[config.mk]
export PLATFORM = asap7
export DESIGN_NAME = noc_fifo_endpoint
export DESIGN_NICKNAME = d
export VERILOG_FILES = /design/src/rtl/noc_fifo_endpoint.sv
export SDC_FILE = /design/constraint.sdc
export NUM_CORES = 1
export LEC_CHECK = 0
export ABC_CLOCK_PERIOD_IN_PS = 850
export BUFFER_PORTS_ARGS = -buffer_cell BUFx3_ASAP7_75t_R
export CAP_MARGIN = 5
export CORE_MARGIN = 2
export CORE_UTILIZATION = 57
export CORNER = TC
export CTS_CLUSTER_DIAMETER = 15
export DETAILED_ROUTE_END_ITERATION = 16
export PLACE_DENSITY = 0.79
export SYNTH_ARGS = -nofsm -noshare
export SYNTH_HDL_FRONTEND = slang
export SYNTH_SLANG_ARGS = --single-unit
[constraint.sdc]
# times in ps, capacitances in fF
create_clock -name clk_noc_i -period 850 [get_ports clk_noc_i]
set_input_delay 170 -clock clk_noc_i [delete_from_list [all_inputs] [get_ports clk_noc_i]]
set_output_delay 170 -clock clk_noc_i [all_outputs]
set_load 1 [all_outputs]
[src/rtl/noc_fifo_endpoint.sv]
// Router-clock side of the PM <-> NoC asynchronous FIFO link: owns the pm_in
// storage written from the NoC and drains the PM-owned pm_out FIFO onto a registered rx port.
module noc_fifo_endpoint #(
  parameter int NOC_ASYNC_FIFO_PACKET_SIZE = 32,
  parameter int NOC_ASYNC_FIFO_AWIDTH      = 3,
  parameter int SYNC_STAGES                = 2
) (
  input  logic                                  clk_noc_i,
  input  logic                                  reset_noc_i,
  input  logic                                  tx_valid_i,
  output logic                                  tx_ready_o,
  input  logic [NOC_ASYNC_FIFO_PACKET_SIZE-1:0] tx_data_i,
  output logic [NOC_ASYNC_FIFO_PACKET_SIZE-1:0] noc_fifo_pm_in_data_o,
  input  logic [NOC_ASYNC_FIFO_AWIDTH:0]        noc_fifo_pm_in_raddr_i,
  output logic [NOC_ASYNC_FIFO_AWIDTH:0]        noc_fifo_pm_in_waddr_o,
  input  logic [NOC_ASYNC_FIFO_PACKET_SIZE-1:0] noc_fifo_pm_out_data_i,
  output logic [NOC_ASYNC_FIFO_AWIDTH:0]        noc_fifo_pm_out_raddr_o,
  input  logic [NOC_ASYNC_FIFO_AWIDTH:0]        noc_fifo_pm_out_waddr_i,
  output logic                                  rx_valid_o,
  input  logic                                  rx_ready_i,
  output logic [NOC_ASYNC_FIFO_PACKET_SIZE-1:0] rx_data_o
);

  localparam int P     = NOC_ASYNC_FIFO_PACKET_SIZE;
  localparam int A     = NOC_ASYNC_FIFO_AWIDTH;
  localparam int DEPTH = 1 << A;

  function automatic logic [A:0] bin2gray(input logic [A:0] b);
    return b ^ (b >> 1);
  endfunction

  function automatic logic [A:0] gray2bin(input logic [A:0] g);
    logic [A:0] b;
    b[A] = g[A];
    for (int i = A - 1; i >= 0; i--) b[i] = b[i+1] ^ g[i];
    return b;
  endfunction

  // Pointer synchronizers: index 0 samples the async input, last index is used.
  logic [SYNC_STAGES-1:0][A:0] rsync_pipe, wsync_pipe;

  always_ff @(posedge clk_noc_i) begin
    if (reset_noc_i) begin
      rsync_pipe <= '0;
      wsync_pipe <= '0;
    end else begin
      rsync_pipe <= {rsync_pipe[SYNC_STAGES-2:0], noc_fifo_pm_in_raddr_i};
      wsync_pipe <= {wsync_pipe[SYNC_STAGES-2:0], noc_fifo_pm_out_waddr_i};
    end
  end

  // ---------------- write side (pm_in) ----------------
  logic [A:0]   wbin, wbin_nxt, wgray, rsync;
  logic         full, tx_fire;
  logic [A-1:0] pm_rd_idx;
  logic [P-1:0] mem [DEPTH];

  assign rsync    = rsync_pipe[SYNC_STAGES-1];
  assign full     = (wgray == {~rsync[A:A-1], rsync[A-2:0]});
  assign tx_ready_o = ~full & ~reset_noc_i;
  assign tx_fire  = tx_valid_i & tx_ready_o;
  assign wbin_nxt = wbin + (A+1)'(1);

  always_ff @(posedge clk_noc_i) begin
    if (reset_noc_i) begin
      wbin  <= '0;
      wgray <= '0;
    end else if (tx_fire) begin
      wbin  <= wbin_nxt;
      wgray <= bin2gray(wbin_nxt);
    end
  end

  always_ff @(posedge clk_noc_i) begin
    if (tx_fire) mem[wbin[A-1:0]] <= tx_data_i;
  end

  // Raw PM pointer is fine here: a slot is not rewritten until the synced
  // PM pointer has moved past it, so the addressed entry is stable.
  assign pm_rd_idx              = A'(gray2bin(noc_fifo_pm_in_raddr_i));
  assign noc_fifo_pm_in_data_o  = mem[pm_rd_idx];
  assign noc_fifo_pm_in_waddr_o = wgray;

  // ---------------- read side (pm_out) ----------------
  logic [A:0] rbin, rbin_nxt, rgray, wsync;
  logic       empty, load;

  assign wsync    = wsync_pipe[SYNC_STAGES-1];
  assign empty    = (rgray == wsync);
  assign load     = ~empty & (~rx_valid_o | rx_ready_i);
  assign rbin_nxt = rbin + (A+1)'(1);

  always_ff @(posedge clk_noc_i) begin
    if (reset_noc_i) begin
      rbin       <= '0;
      rgray      <= '0;
      rx_valid_o <= 1'b0;
      rx_data_o  <= '0;
    end else if (load) begin
      rx_data_o  <= noc_fifo_pm_out_data_i;
      rx_valid_o <= 1'b1;
      rbin       <= rbin_nxt;
      rgray      <= bin2gray(rbin_nxt);
    end else if (rx_ready_i & rx_valid_o) begin
      rx_valid_o <= 1'b0;
    end
  end

  assign noc_fifo_pm_out_raddr_o = rgray;

endmodule

[asap7_excerpts/config.mk]
# From asap7/config.mk (excerpt)
# A value set with ?= is a default, which the design's own settings replace.
export DONT_USE_CELLS          = *x1p*_ASAP7* *xp*_ASAP7*
export DONT_USE_CELLS          += SDF* ICG*
export IO_PLACER_H             ?= M4
export IO_PLACER_V             ?= M5
export MIN_ROUTING_LAYER       ?= M2
export MIN_CLK_ROUTING_LAYER   ?= M4
export MAX_ROUTING_LAYER       ?= M7
[asap7_excerpts/tech.lef]
# From asap7/lef/asap7_tech_1x_201209.lef (excerpt)
LAYER M1
  TYPE ROUTING ;
  DIRECTION VERTICAL ;
  PITCH 0.036 ;
  WIDTH 0.018 ;
END M1
LAYER M2
  TYPE ROUTING ;
  DIRECTION HORIZONTAL ;
  WIDTH 0.018 ;
  PITCH 0.045 0.036 ;
END M2
LAYER M3
  TYPE ROUTING ;
  DIRECTION VERTICAL ;
  PITCH 0.036 ;
  WIDTH 0.018 ;
END M3
LAYER M4
  TYPE ROUTING ;
  DIRECTION HORIZONTAL ;
  PITCH 0.048 ;
  WIDTH 0.024 ;
END M4
LAYER M5
  TYPE ROUTING ;
  DIRECTION VERTICAL ;
  PITCH 0.048 ;
  WIDTH 0.024 ;
END M5
LAYER M6
  TYPE ROUTING ;
  DIRECTION HORIZONTAL ;
  PITCH 0.064 ;
  WIDTH 0.032 ;
END M6
LAYER M7
  TYPE ROUTING ;
  DIRECTION VERTICAL ;
  PITCH 0.064 ;
  WIDTH 0.032 ;
  TYPE ROUTING ;
  DIRECTION VERTICAL ;
END M7
# From asap7/lef/asap7sc7p5t_28_R_1x_220121a.lef (excerpt)
SITE asap7sc7p5t
  CLASS CORE ;
  SIZE 0.054 BY 0.270 ;
END asap7sc7p5t
[asap7_excerpts/setRC.tcl]
# From asap7/setRC.tcl (excerpt)
# Resistance in kohm and capacitance in fF, per um of wire. Final timing uses extracted values instead.
set_layer_rc -layer M2 -resistance 4.62311E-02 -capacitance 1.84542E-01
set_layer_rc -layer M3 -resistance 3.63251E-02 -capacitance 1.53955E-01
set_layer_rc -layer M4 -resistance 2.03083E-02 -capacitance 1.89434E-01
set_layer_rc -layer M5 -resistance 1.93005E-02 -capacitance 1.71593E-01
set_layer_rc -layer M6 -resistance 1.18619E-02 -capacitance 1.76146E-01
set_layer_rc -layer M7 -resistance 1.25311E-02 -capacitance 1.47030E-01
set_wire_rc -signal -resistance 3.23151E-02 -capacitance 1.73323E-01
set_wire_rc -clock -resistance 5.13971E-02 -capacitance 1.44549E-01
[asap7_excerpts/cells.lib]
/* Excerpt of the cell library that the flow read, with its values unchanged. It holds, for a
   selection of cell families, the type with the most total area after synthesis of run 1. Some
   cells of the worst setup path after layout of run 1 are included. Some of that path's arcs have
   their delay table, in full. Where several tables fit an arc's edges, the slowest sets its delay;
   tables that set no delay on this path are left out. The other tables are samples, cut to their
   first index points. Units and nominal conditions, the same in each file, are given once.
   Everything else is left out. */
/* asap7/lib/NLDM/asap7sc7p5t_AO_RVT_TT_nldm_211120.lib.gz */
library (asap7sc7p5t_AO_RVT_TT_nldm_211120) {
  delay_model : table_lookup;
  capacitive_load_unit (1,ff);
  leakage_power_unit : "1pW";
  time_unit : "1ps";
  voltage_unit : "1V";
  nom_temperature : 25;
  nom_voltage : 0.7;
  operating_conditions (PVT_0P7V_25C) {
    process : 1;
    temperature : 25;
    voltage : 0.7;
  }
  cell (AO21x1_ASAP7_75t_R) {
    area : 0.08748;
    leakage_power () {
      value : 121.333;
    }
    pin (Y) {
      direction : output;
      function : "(A1 * A2) + (B)";
    }
    pin (A1) {
      direction : input;
      capacitance : 0.556025;
    }
    pin (A2) {
      direction : input;
      capacitance : 0.57002;
    }
    pin (B) {
      direction : input;
      capacitance : 0.570737;
    }
  }
}
/* asap7/lib/NLDM/asap7sc7p5t_INVBUF_RVT_TT_nldm_220122.lib.gz */
library (asap7sc7p5t_INVBUF_RVT_TT_nldm_211120) {
  lu_table_template (delay_template_7x7_x1) {
    variable_1 : input_net_transition;
    variable_2 : total_output_net_capacitance;
  }
  cell (BUFx3_ASAP7_75t_R) {
    area : 0.08748;
    pin (Y) {
      direction : output;
      function : "A";
      timing () {
        related_pin : "A";
        timing_sense : positive_unate;
        timing_type : combinational;
        cell_rise (delay_template_7x7_x1) {
          index_1 ("5, 10, 20, 40, 80, 160, 320");
          index_2 ("1.44, 2.88, 5.76, 11.52, 23.04, 46.08, 92.16");
          values ( \
            "15.3359, 17.743, 21.9643, 29.8402, 45.2127, 75.7325, 136.685", \
            "17.108, 19.5031, 23.7218, 31.6066, 46.9681, 77.5072, 138.462", \
            "20.3993, 22.7706, 26.961, 34.7612, 50.1283, 80.6707, 141.619", \
            "25.6271, 28.069, 32.3295, 40.228, 55.5787, 85.9752, 146.954", \
            "32.6833, 35.2581, 39.5581, 47.4627, 62.842, 93.3083, 154.336", \
            "41.9449, 44.8229, 49.3642, 57.2867, 72.6131, 103.187, 164.469", \
            "53.6869, 56.99, 62.0785, 70.2437, 85.4655, 115.86, 176.886" \
          );
        }
      }
    }
    pin (A) {
      direction : input;
      capacitance : 0.62959;
    }
  }
  cell (INVx1_ASAP7_75t_R) {
    area : 0.04374;
    pin (Y) {
      direction : output;
      function : "!A";
      timing () {
        related_pin : "A";
        timing_sense : negative_unate;
        timing_type : combinational;
        cell_fall (delay_template_7x7_x1) {
          index_1 ("5, 10, 20, 40, 80, 160, 320");
          index_2 ("0.72, 1.44, 2.88, 5.76, 11.52, 23.04, 46.08");
          values ( \
            "6.00518, 8.39622, 13.0781, 22.4237, 41.1426, 78.379, 153.031", \
            "7.71302, 10.1596, 14.8368, 24.1492, 42.761, 80.0613, 154.617", \
            "10.1061, 13.3743, 18.4017, 27.697, 46.399, 83.5346, 158.105", \
            "13.269, 17.8226, 24.5832, 35.049, 53.655, 90.7296, 165.181", \
            "17.3575, 23.7179, 33.1966, 47.1425, 68.0362, 105.158, 179.514", \
            "22.5185, 31.2389, 44.3655, 63.7283, 92.1292, 134.491, 208.906", \
            "28.6074, 40.4989, 58.5851, 85.3283, 124.678, 182.428, 267.697" \
          );
        }
      }
    }
    pin (A) {
      direction : input;
      capacitance : 0.619928;
    }
  }
}
/* asap7/lib/NLDM/asap7sc7p5t_OA_RVT_TT_nldm_211120.lib.gz */
library (asap7sc7p5t_OA_RVT_TT_nldm_211120) {
  lu_table_template (delay_template_7x7_x1) {
    variable_1 : input_net_transition;
    variable_2 : total_output_net_capacitance;
  }
  cell (OA211x2_ASAP7_75t_R) {
    area : 0.11664;
    pin (Y) {
      direction : output;
      function : "(A1 * B * C) + (A2 * B * C)";
      timing () {
        related_pin : "C";
        timing_sense : positive_unate;
        timing_type : combinational;
        when : "(A1 * A2 * B)";
        cell_fall (delay_template_7x7_x1) {
          index_1 ("5, 10, 20, 40, 80, 160, 320");
          index_2 ("1.44, 2.88, 5.76, 11.52, 23.04, 46.08, 92.16");
          values ( \
            "37.0058, 41.0607, 47.5157, 58.1901, 77.7215, 115.512, 190.652", \
            "38.6479, 42.7264, 49.1665, 59.8445, 79.4002, 117.215, 192.336", \
            "42.104, 46.1781, 52.5883, 63.3702, 82.926, 120.724, 195.861", \
            "49.774, 53.8421, 60.2916, 71.0875, 90.6308, 128.458, 203.58", \
            "64.0913, 68.2256, 74.6866, 85.4773, 104.973, 142.811, 217.838", \
            "86.499, 91.0953, 98.195, 109.334, 129.061, 166.855, 241.953", \
            "118.42, 123.889, 131.769, 143.737, 163.894, 201.632, 276.585" \
          );
        }
      }
    }
    pin (A1) {
      direction : input;
      capacitance : 0.488092;
    }
    pin (A2) {
      direction : input;
      capacitance : 0.516908;
    }
    pin (B) {
      direction : input;
      capacitance : 0.393812;
    }
    pin (C) {
      direction : input;
      capacitance : 0.404454;
    }
  }
  cell (OA21x2_ASAP7_75t_R) {
    area : 0.10206;
    leakage_power () {
      value : 177.822;
    }
    pin (Y) {
      direction : output;
      function : "(A1 * B) + (A2 * B)";
    }
    pin (A1) {
      direction : input;
      capacitance : 0.554684;
    }
    pin (A2) {
      direction : input;
      capacitance : 0.584891;
    }
    pin (B) {
      direction : input;
      capacitance : 0.572654;
    }
  }
}
/* asap7/lib/NLDM/asap7sc7p5t_SEQ_RVT_TT_nldm_220123.lib */
library (asap7sc7p5t_SEQ_RVT_TT_nldm_220123) {
  power_lut_template (passive_power_template_7x1) {
    variable_1 : input_transition_time;
  }
  cell (DFFHQNx1_ASAP7_75t_R) {
    area : 0.2916;
    leakage_power () {
      value : 229.737;
    }
    pin (QN) {
      direction : output;
      function : "IQN";
    }
    pin (CLK) {
      direction : input;
      capacitance : 0.474736;
      internal_power () {
        when : "(!D * !QN)";
        fall_power (passive_power_template_7x1) {
          index_1 ("5, 10, 20");
          values ( \
            "0.573837, 0.570405, 0.564506" \
          );
        }
      }
    }
    pin (D) {
      direction : input;
      capacitance : 0.558822;
    }
    ff (IQN,IQNN) {
      clocked_on : "CLK";
      next_state : "!D";
    }
  }
}
/* asap7/lib/NLDM/asap7sc7p5t_SIMPLE_RVT_TT_nldm_211120.lib.gz */
library (asap7sc7p5t_SIMPLE_RVT_TT_nldm_211120) {
  cell (OR3x1_ASAP7_75t_R) {
    area : 0.08748;
    leakage_power () {
      value : 98.7865;
    }
    pin (Y) {
      direction : output;
      function : "(A) + (B) + (C)";
    }
    pin (A) {
      direction : input;
      capacitance : 0.591509;
    }
    pin (B) {
      direction : input;
      capacitance : 0.553062;
    }
    pin (C) {
      direction : input;
      capacitance : 0.553348;
    }
  }
}
=== Use of the excerpt's cells after synthesis of run 1 ===
{| class="wikitable"
|+ Instances and area
! library cell !! count !! area (um^2)
|-
| DFFHQNx1 || 319 || 93.020
|-
| OR3x1 || 197 || 17.234
|-
| OA21x2 || 168 || 17.146
|-
| AO21x1 || 188 || 16.446
|-
| OA211x2 || 131 || 15.280
|-
| INVx1 || 237 || 10.366
|-
| BUFx3 || 44 || 3.849
|-
| other types (28) || 449 || 45.169
|-
| total || 1733 || 218.510
|}

=== Slew, load and delay along the final worst setup path of run 1 ===
Extracted parasitics: loads include the wires, and delays are computed at the effective capacitance, not at the whole load.

* Kind: input-to-output
* Arrival at the input port: 170.0 ps

{| class="wikitable"
|+ Arc by arc
! library cell !! arc !! transitions !! wire delay to the input (ps) !! input transition (ps) !! fanout !! output load (fF) !! arc delay (ps) !! output arrival (ps)
|-
| BUFx3 || A -> Y || rise -> rise || 0.1 || 0.4 || 38 || 32.77 || 42.3 || 212.4
|-
| INVx1 || A -> Y || rise -> fall || 23.6 || 131.9 || 32 || 23.11 || 119.5 || 355.5
|-
| BUFx3 || A -> Y || fall -> fall || 8.4 || 186.0 || 22 || 15.82 || 69.1 || 433.0
|-
| OA211x2 || C -> Y || fall -> fall || 2.3 || 47.4 || 1 || 0.70 || 50.3 || 485.6
|-
| OR3x1 || B -> Y || fall -> fall || 0.1 || 17.6 || 1 || 1.09 || 32.2 || 517.9
|-
| OA21x2 || B -> Y || fall -> fall || 0.1 || 17.4 || 1 || 0.85 || 20.1 || 538.2
|-
| BUFx3 || A -> Y || fall -> fall || 0.1 || 13.1 || 1 || 1.34 || 19.3 || 557.6
|}

* Arrival time: 557.7 ps
* Data required time: 680.0 ps
* Setup slack: 122.3 ps

==> flow_summary_export.csv, run 1 <==
group,metric,value,unit
timing,clock.fmax,1370,MHz
floorplan,die_h,23.6,um
clock_network,clkTransAtPathRegs,15,ps
setup_path,cp-end-kind,"output pin",
logic_synthesis,synth_area_per_cell,0.126,um2
setup_path,criticalPathCategory,"input pin to output pin",
global_routing,overflow,0,
floorplan,core_region_area,374,um2
placed_design,dpl.hpwl,2.97,mm
detailed_routing,vias,15754,
cells_and_area,fill_cells,1934,
logic_synthesis,ys_types,35,
timing,hold_viol_final,0,
detailed_routing,drc,0,
timing,tns,0,ps
clock_network,cts_setup_buffers,0,
floorplan,dieArea,556,um2
clock_network,cts_tree,"built",
clock_network,cts_buffer_depth,3,
setup_path,cp.arrival,558,ps
timing,period_minus_slack,728,ps
global_routing,grt_max_degree,100,
global_routing,grt_pass1_wl,7.56,mm
cells_and_area,regArea,93.0,um2
floorplan,num_rows,71,
detailed_routing,wire_per_inst,2.54,um
cells_and_area,postLayoutCoreUtil,0.626,
cells_and_area,antenna_cells,0,
clock_network,clk-insertion-delay-late,97,ps
floorplan,ios,150,
pwr,ir_drop,1.89,mV
detailed_routing,m4WireLength,639,um
outcome,status,"complete, no violations",
floorplan,start_util,0.585,
detailed_routing,viasPerCell,8.05,
clock_network,cts-root-buf,"BUFx4",
cells_and_area,areaGrowthSynthToFinish,7.09,%
logic_synthesis,ys_seq_elements,319,
placed_design,port_buffers,149,
cells_and_area,drive_gt1_frac,0.318,
clock_network,numCtsBuffers,39,
cells_and_area,multiInputGateArea,102,um2
timing,timing.slew.headroom,0.225,
detailed_routing,drt_iter0_drc,520,
timing,slew_violations,0,
detailed_routing,wirelength,4.98,mm
detailed_routing,drt_pass1_iterations,5,
detailed_routing,wl_m3,2.34,mm
setup_path,cp_common_cell,"BUFx3",
floorplan,die_x,23.6,um
setup_path,cp.required,680,ps
timing,fin_crit_sh,0.856,
setup_path,rrSetupSlack,374,ps
pwr,power_density,5630,nW/um2
setup_path,slowest_stage,"INVx1",
clock_network,cts_sinks,319,
setup_path,max_stage_delay,119,ps
logic_synthesis,syn-num-nets,1809,
hold_path,hp-class,"flop to flop",
timing,timing.hold.ws,47.6,ps
detailed_routing,m2Wirelength,1.85,mm
pwr,leakagePower,205,nW
logic_synthesis,syn_inst,1733,
detailed_routing,antenna_left,0,
timing,worstMarginPinSlew,248,ps
setup_path,critPathMaxFanout,38,
global_routing,grt_pass1_vias,13805,
logic_synthesis,yosysWarningCount,1,
timing,finClkSkew,5.76,ps
placed_design,place.gp.congestion,0.547,
setup_path,start_kind,"input pin",
flow_run,cap_violations,0,
logic_synthesis,syn_area,219,um2
cells_and_area,final_net_count,1865,
clock_network,holdBufCountCts,0,
setup_path,cp_cell_sequence,"BUFx3, INVx1, BUFx3, OA211x2, OR3x1, OA21x2, BUFx3",
timing,rsz0062_at_grt,"false",
clock_network,cts_resized,0,
timing,setup_viol,0,
logic_synthesis,seq_area_frac_synth,0.426,
global_routing,grt_use_total,0.104,
clock_network,cts_max_level,2,
-- through the flow --
| stage | std cells | power, W | setup WS [ps] | area (um2) |
|---|---|---|---|---|
| 3_3_place_gp | 1890 | 0.000956 | 148 | 224 |
| 2_1_floorplan | 1733 | 0.000887 | 341 | 219 |
| 6_report | 1957 | 0.00132 | 122 | 234 |
| 3_5_place_dp | 1890 | 0.000961 | 144 | 224 |
| 5_1_grt | 1957 | 0.00136 | 112 | 234 |
| 4_1_cts | 1957 | 0.00132 | 142 | 234 |
-- flip-flops by register name, summed over array words and instances, names as in the netlist, 4 cells and up --
name / count
wsync_pipe: 4
wsync: 4
rsync: 4
rx_data_o: 32
wbin: 4
rsync_pipe: 4
rbin: 4
mem: 256
-- final timing paths --
kind | end | depth (start not counted) | startpoint
min | wsync[3] | 1 | wsync_pipe[3]
max reg2reg | mem[4][19] | 5 | wbin[3]
min reg2reg | wsync[3] | 1 | wsync_pipe[3]
max | noc_fifo_pm_in_data_o[18] | 7 | noc_fifo_pm_in_raddr_i[0]
-- report_power, final --
group	internal (W)	switching, W	total, W	leakage [nW]
Combinational	0.000181	0.000141	0.000322	119
Clock	0.000214	0.000156	0.000370	13.0
Sequential	0.000575	0.0000501	0.000625	72.3
Total	0.000970	0.000347	0.00132	205
-- metal layers --
metal  vias to the layer above  track usage  part of all wire
M7                           -            0                 0
M6                           0            0                 0
M5                           2       0.0219             0.029
M4                         152       0.0312              0.13
M3                        1099        0.203              0.47
M2                        8559        0.252              0.37
M1                        5942            -                 -
-- synthesized netlist by cell type, drive strengths merged --
cell type / number / share of area
DFFHQN: 319 / 0.43
INV: 238 / 0.048
OR3: 197 / 0.079
AO21: 192 / 0.077
OA21: 168 / 0.078
BUF: 150 / 0.060
OA211: 131 / 0.070
NAND2: 106 / 0.042
AOI21: 97 / 0.052
NOR2: 45 / 0.019
AND3: 35 / 0.014
AND2: 15 / 0.0060
XNOR2: 13 / 0.0097
XOR2: 5 / 0.0038
AND5: 4 / 0.0045
OAI21: 4 / 0.0021
OR4: 3 / 0.0014
OR5: 3 / 0.0017
AND4: 2 / 0.0010
AO221: 2 / 0.0013
AO33: 2 / 0.0013
AOI211: 1 / 0.00080
OR2: 1 / 0.00040
-- worst max-delay path: cells and delay by family --
family / cells / cell delay [ps]
AOI/OAI and AO/OA: 2 / 70
buffers and inverters: 4 / 250
and+or+nand+nor: 1 / 32
-- final cells by class --
cell class / instances / share of cell area
flip-flops and latches: 319 / 0.398
well taps: 142 / 0.0177
clock buffers: 67 / 0.0422
multi-input cells: 1026 / 0.435
repair buffers: 165 / 0.0627
inverters: 238 / 0.0445
-- kinds of logic (layout without fill, tap and decap cells) --
kind of cell,Yosys count,after routing,share of synthesized area
buf+inv,388,470,0.108
xor+xnor,18,18,0.0135
flops,319,319,0.426
simple gates,411,411,0.170
compound gates,597,597,0.283
-- cell usage in the layout, fill, tap and decap left out, types with 3 or more instances in the layout --
| master | synthesis | final |
|---|---|---|
| BUFx4 | 0 | 5 |
| DFFHQNx1 | 319 | 319 |
| AO21x2 | 4 | 4 |
| OA211x2 | 131 | 131 |
| AND3x1 | 35 | 35 |
| AOI21x1 | 97 | 97 |
| XNOR2x1 | 3 | 3 |
| OAI21x1 | 4 | 4 |
| XNOR2x2 | 10 | 10 |
| NOR2x2 | 5 | 5 |
| XOR2x2 | 3 | 3 |
| BUFx10 | 0 | 6 |
| OR3x1 | 197 | 197 |
| INVx1 | 237 | 237 |
| BUFx2 | 85 | 11 |
| AND5x2 | 3 | 3 |
| OA21x2 | 168 | 168 |
| AO21x1 | 188 | 188 |
| NAND2x1 | 106 | 106 |
| BUFx8 | 0 | 36 |
| BUFx4f | 5 | 9 |
| BUFx3 | 44 | 161 |
| BUFx6f | 14 | 4 |
| NOR2x1 | 40 | 40 |
| AND2x2 | 15 | 15 |
| OR4x1 | 3 | 3 |
(Power assumes the default switching activity.)
==> run 2, diff against run 1 <==
--- a/config.mk
+++ b/config.mk
@@ -5,7 +5,7 @@
 export SDC_FILE = /design/constraint.sdc
 export NUM_CORES = 1
 export LEC_CHECK = 0
-export ABC_CLOCK_PERIOD_IN_PS = 850
+export ABC_CLOCK_PERIOD_IN_PS = 935
 export BUFFER_PORTS_ARGS = -buffer_cell BUFx3_ASAP7_75t_R
 export CAP_MARGIN = 5
 export CORE_MARGIN = 2
==> constraint.sdc (replaced) <==
# times in ps, capacitances in fF
create_clock -name clk_noc_i -period 935 [get_ports clk_noc_i]
set_input_delay 187 -clock clk_noc_i [delete_from_list [all_inputs] [get_ports clk_noc_i]]
set_output_delay 187 -clock clk_noc_i [all_outputs]
set_load 1 [all_outputs]
==> run 2 against run 1 <==
Sequential share of layout area decreased by 0.072 points. Flip-flop and latch count unchanged. Die area unchanged. Clock skew increased by 2.1 ps. Core utilization increased by 0.11 points.
==> flow_summary_export.csv, run 2 (synthesis gave the netlist of run 1 again) <==
group,metric,value,unit
outcome,status,"complete, no violations",
global_routing,grt_max_degree,119,
hold_path,hp-class,"flop to flop",
detailed_routing,drt_iter0_drc,402,
clock_network,cts_resized,0,
clock_network,cts-root-buf,"BUFx4",
floorplan,dieArea,556,um2
placed_design,dpl.hpwl,2.88,mm
global_routing,overflow,0,
floorplan,num_rows,71,
pwr,leakagePower,205,nW
detailed_routing,antenna_left,0,
clock_network,clkTransAtPathRegs,16,ps
detailed_routing,wire_per_inst,2.49,um
setup_path,cp-end-kind,"output pin",
global_routing,grt_pass1_vias,13728,
setup_path,start_kind,"input pin",
cells_and_area,final_common_cell,"DFFHQNx1",
cells_and_area,areaGrowthSynthToFinish,7.29,%
detailed_routing,drt_pass1_iterations,6,
timing,timing.slew.headroom,0.0831,
detailed_routing,wirelength,4.87,mm
clock_network,cts_sinks,319,
clock_network,cts_setup_buffers,0,
placed_design,port_buffers,149,
placed_design,dp_slack,202,ps
pwr,p_sw,0.000320,W
timing,rsz0062_at_grt,"false",
cells_and_area,layout_common_cells,"DFFHQNx1, INVx1, OR3x1",
clock_network,cts_buffer_depth,3,
timing,clock.fmax,1360,MHz
global_routing,grt_pass1_wl,7.43,mm
floorplan,ios,150,
timing,slew_violations,0,
timing,fin_crit_sh,0.789,
cells_and_area,drive_gt1_frac,0.319,
timing,period_minus_slack,738,ps
setup_path,cp.arrival,551,ps
timing,finClkSkew,7.84,ps
pwr,comb_power_share,0.242,
clock_network,cts_tree,"built",
detailed_routing,drc,0,
pwr,internal_power,0.000891,W
placed_design,numPlacedInstances,1889,
floorplan,die_x,23.6,um
clock_network,holdBufCountCts,0,
cells_and_area,postLayoutCoreUtil,0.627,
pwr,power_density,5170,nW/um2
timing,setup_ws,197,ps
timing,hold_viol_final,0,
global_routing,grt_use_total,0.102,
placed_design,place.gp.congestion,0.548,
clock_network,cts_max_level,2,
setup_path,cp.required,748,ps
cells_and_area,largest_reg_flops,256,
cells_and_area,stdcell_count,1958,
floorplan,core_region_area,374,um2
pwr,power_frac_clock,0.290,
floorplan,die_h,23.6,um
cells_and_area,final_net_count,1864,
floorplan,start_util,0.585,
timing,tns,0,ps
timing,timing.hold.ws,43.4,ps
timing,setup_viol,0,
pwr,switching_share,0.264,
flow_run,cap_violations,0,
setup_path,critPathMaxFanout,45,
detailed_routing,viasPerCell,8.02,
clock_network,numCtsBuffers,39,
timing,worstMarginPinSlew,293,ps
cells_and_area,antenna_cells,0,
clock_network,clk-insertion-delay-late,101,ps
pwr,pwr-share-seq,0.468,
setup_path,criticalPathCategory,"input pin to output pin",
detailed_routing,vias,15705,
pwr,ir_drop,1.74,mV
## run 2: area by class of cell
type                       instances  area [um2]
sequential                       319        93.0
multi-input combinational       1026         102
clock inverter                     2       0.146
fill                            1924         139
timing repair buffer             164        14.6
inverter                         238        10.4
tap                              142        4.14
clock buffer                      67        10.2
## run 2: power groups by stage
| stage | Clock, W | Sequential (W) | Combinational [W] |
|---|---|---|---|
| 6_report | 0.000352 | 0.000567 | 0.000293 |
| 5_1_grt | 0.000366 | 0.000571 | 0.000308 |
| 4_1_cts | 0.000352 | 0.000568 | 0.000294 |
| 3_5_place_dp | 0 | 0.000580 | 0.000292 |
| 3_3_place_gp | 0 | 0.000579 | 0.000289 |
| 2_1_floorplan | 0 | 0.000576 | 0.000230 |
## run 2: metal layers
layer	part of all wire	routed length, um	global-route usage
M7	0.00021	1	0
M5	0.030	145	0.0241
M4	0.13	631	0.0311
M3	0.47	2280	0.199
M6	0	0	0
M2	0.37	1820	0.245
## run 2: through the flow
stage	power [W]	instance area, um2
floorplan	0.000806	219
CTS	0.00121	234
finish	0.00121	234
global placement	0.000869	224
detailed placement	0.000872	224
global route	0.00125	234
## run 2: critical path, cell delays in order
cell and delay [ps]:
BUFx3 53, INVx1 111, BUFx3 67, OA211x2 50
AO21x1 25, OA21x2 26, BUFx3 20
## run 2: path summary, 6_finish.rpt
kind / from / endpoint / slack (ps) / cells after the start
worst max-delay path: noc_fifo_pm_in_raddr_i[0] / noc_fifo_pm_in_data_o[24] / 197 / 7
worst min-delay path: rsync_pipe[2] / rsync[2] / 43 / 1
worst max register to register: wbin[3] / mem[0][2] / 466 / 6
worst min register to register: rsync_pipe[2] / rsync[2] / 43 / 1
==> run 3, diff against run 2 <==
==> config.mk (replaced) <==
export PLATFORM = asap7
export DESIGN_NAME = noc_fifo_endpoint
export DESIGN_NICKNAME = d
export VERILOG_FILES = /design/src/rtl/noc_fifo_endpoint.sv
export SDC_FILE = /design/constraint.sdc
export NUM_CORES = 1
export LEC_CHECK = 0
export ABC_CLOCK_PERIOD_IN_PS = 650
export BUFFER_PORTS_ARGS = -buffer_cell BUFx3_ASAP7_75t_R
export CAP_MARGIN = 5
export CORE_MARGIN = 2
export CORE_UTILIZATION = 54
export CORNER = TC
export CTS_CLUSTER_DIAMETER = 15
export DETAILED_ROUTE_END_ITERATION = 16
export PLACE_DENSITY = 0.78
export SYNTH_ARGS = -nofsm -noshare
export SYNTH_HDL_FRONTEND = slang
export SYNTH_SLANG_ARGS = --single-unit
==> constraint.sdc (replaced) <==
# times in ps, capacitances in fF
create_clock -name clk_noc_i -period 650 [get_ports clk_noc_i]
set_input_delay 130 -clock clk_noc_i [delete_from_list [all_inputs] [get_ports clk_noc_i]]
set_output_delay 130 -clock clk_noc_i [all_outputs]
set_load 1 [all_outputs]
==> run 3 against run 2 <==
The flow now finishes with violations (slew limit). First-iteration DRC count shrank 6.2%. Final area fell by 0.19%. Clock-buffer cell count shrank 3. Combinational power grew 44%. Power increased by 40%. Sequential share of layout area rose by 0.077 points. Worst setup slack worse by 79 ps. Largest power group unchanged.
==> flow_summary_export.csv, run 3 (synthesis gave the netlist of run 1 again) <==
group,metric,value,unit
outcome,status,"finished, violations left",
outcome,violations,"slew limit",
placed_design,port_buffers,149,
setup_path,critPathBufInv,1,
floorplan,die_h,24.1,um
clock_network,cts_tree,"built",
clock_network,cts_resized,0,
floorplan,core_region_area,395,um2
clock_network,holdBufCountCts,0,
clock_network,numCtsBuffers,38,
timing,clock.fmax,1880,MHz
cells_and_area,largest_reg_flops,256,
placed_design,dpl_cell_area,225,um2
pwr,switching_share,0.268,
pwr,leakagePower,205,nW
clock_network,cts_max_level,2,
timing,worstMarginPinSlew,712,ps
detailed_routing,wirelength,4.87,mm
setup_path,start_kind,"flop",
cells_and_area,final_common_cell,"DFFHQNx1",
setup_path,cp-end-kind,"flop",
timing,period_minus_slack,532,ps
cells_and_area,finalInstanceArea,234,um2
pwr,pwr-share-seq,0.480,
timing,setup_viol,0,
detailed_routing,m2Wirelength,1.83,mm
clock_network,cts_sinks,319,
detailed_routing,wl_m3,2.29,mm
cells_and_area,areaGrowthSynthToFinish,7.08,%
timing,timing.slew.headroom,-1.23,
pwr,power_density,7260,nW/um2
timing,tns,0,ps
floorplan,die_x,24.1,um
detailed_routing,m4WireLength,590,um
detailed_routing,drt_pass1_iterations,4,
pwr,ir_drop,2.63,mV
setup_path,criticalPathCategory,"flop to flop",
setup_path,cp.required,741,ps
setup_path,cp_cell_sequence,"XNOR2x1, OR4x1, BUFx10, AND3x1, AO21x1",
timing,rsz0062_at_grt,"false",
setup_path,slowest_stage,"AND3x1",
global_routing,grt_use_total,0.0979,
pwr,internal_power,0.00124,W
setup_path,max_stage_delay,81,ps
global_routing,grt_pass1_wl,7.47,mm
cells_and_area,drive_gt1_frac,0.319,
cells_and_area,layout_common_cells,"DFFHQNx1, INVx1, OR3x1",
clock_network,clk-insertion-delay-late,100,ps
clock_network,cts-root-buf,"BUFx4",
placed_design,place.gp.congestion,0.560,
detailed_routing,vias,15371,
clock_network,cts_buffer_depth,3,
setup_path,critPathMaxFanout,132,
floorplan,dieArea,582,um2
pwr,comb_power_share,0.249,
floorplan,num_rows,73,
placed_design,dpl.hpwl,2.98,mm
clock_network,clkTransAtPathRegs,15,ps
detailed_routing,antenna_left,0,
timing,hold_viol_final,0,
timing,finClkSkew,7.91,ps
detailed_routing,drc,0,
detailed_routing,wire_per_inst,2.48,um
global_routing,grt_pass1_vias,13736,
cells_and_area,final_net_count,1866,
global_routing,grt_max_degree,133,
clock_network,cts_setup_buffers,0,
timing,fin_crit_sh,0.818,
floorplan,ios,150,
global_routing,overflow,0,
pwr,power_frac_clock,0.271,
flow_run,cap_violations,0,
setup_path,cp.arrival,623,ps
hold_path,hp-class,"flop to flop",
pwr,p_sw,0.000455,W
cells_and_area,antenna_cells,0,
floorplan,start_util,0.553,
setup_path,cpLargestDelayFamily,"simple AND/OR/NAND/NOR gates",
timing,slew_violations,101,
detailed_routing,drt_iter0_drc,377,
detailed_routing,viasPerCell,7.83,
==> run 3: worst paths after layout <==
kind                                    start    endpoint  slack, ps  cells after the start
worst min-delay path            rsync_pipe[0]    rsync[0]         43                      1
worst max-delay path                  wbin[3]  mem[0][16]        118                      5
worst min register to register  rsync_pipe[0]    rsync[0]         43                      1
worst max register to register        wbin[3]  mem[0][16]        118                      5
==> run 3: worst register-to-register path, stage by stage, from the launching register on <==
cell and delay (ps):
DFFHQNx1 70, XNOR2x1 30, OR4x1 51, BUFx10 45, AND3x1 303, AO21x1 24
==> run 3: final cells by class <==
| cell class | count | area (um2) |
|---|---|---|
| multi-input cells | 1026 | 102 |
| clock buffers | 64 | 9.07 |
| flip-flops and latches | 319 | 93.0 |
| inverters | 238 | 10.4 |
| fillers | 2026 | 161 |
| clock inverters | 2 | 0.146 |
| repair buffers | 167 | 15.2 |
| well taps | 146 | 4.26 |
==> run 3: through the flow <==
step                      instances  utilization  power, W  hold WS [ps]  worst slack, ps
after global routing           1962        0.593   0.00175          36.7              122
after detailed placement       1896        0.569   0.00126          49.3              137
after CTS                      1962        0.593   0.00170          41.2              137
after global placement         1896        0.569   0.00125          49.2              145
final                          1962        0.593   0.00170          42.7              118
after floorplan                1733            -   0.00116          48.9              221
==> run 3: power groups by stage <==
stage / registers [W] / clock network [W] / logic, W
2_1_floorplan: 0.000828 / 0 / 0.000331
3_3_place_gp: 0.000834 / 0 / 0.000418
3_5_place_dp: 0.000835 / 0 / 0.000422
4_1_cts: 0.000817 / 0.000462 / 0.000424
5_1_grt: 0.000822 / 0.000483 / 0.000445
6_report: 0.000816 / 0.000460 / 0.000423
==> run 3: per-layer routing <==
metal / part of all wire / track usage
M7: 0 / 0
M6: 0.00021 / 0
M5: 0.032 / 0.0216
M4: 0.12 / 0.0360
M3: 0.47 / 0.192
M2: 0.38 / 0.228
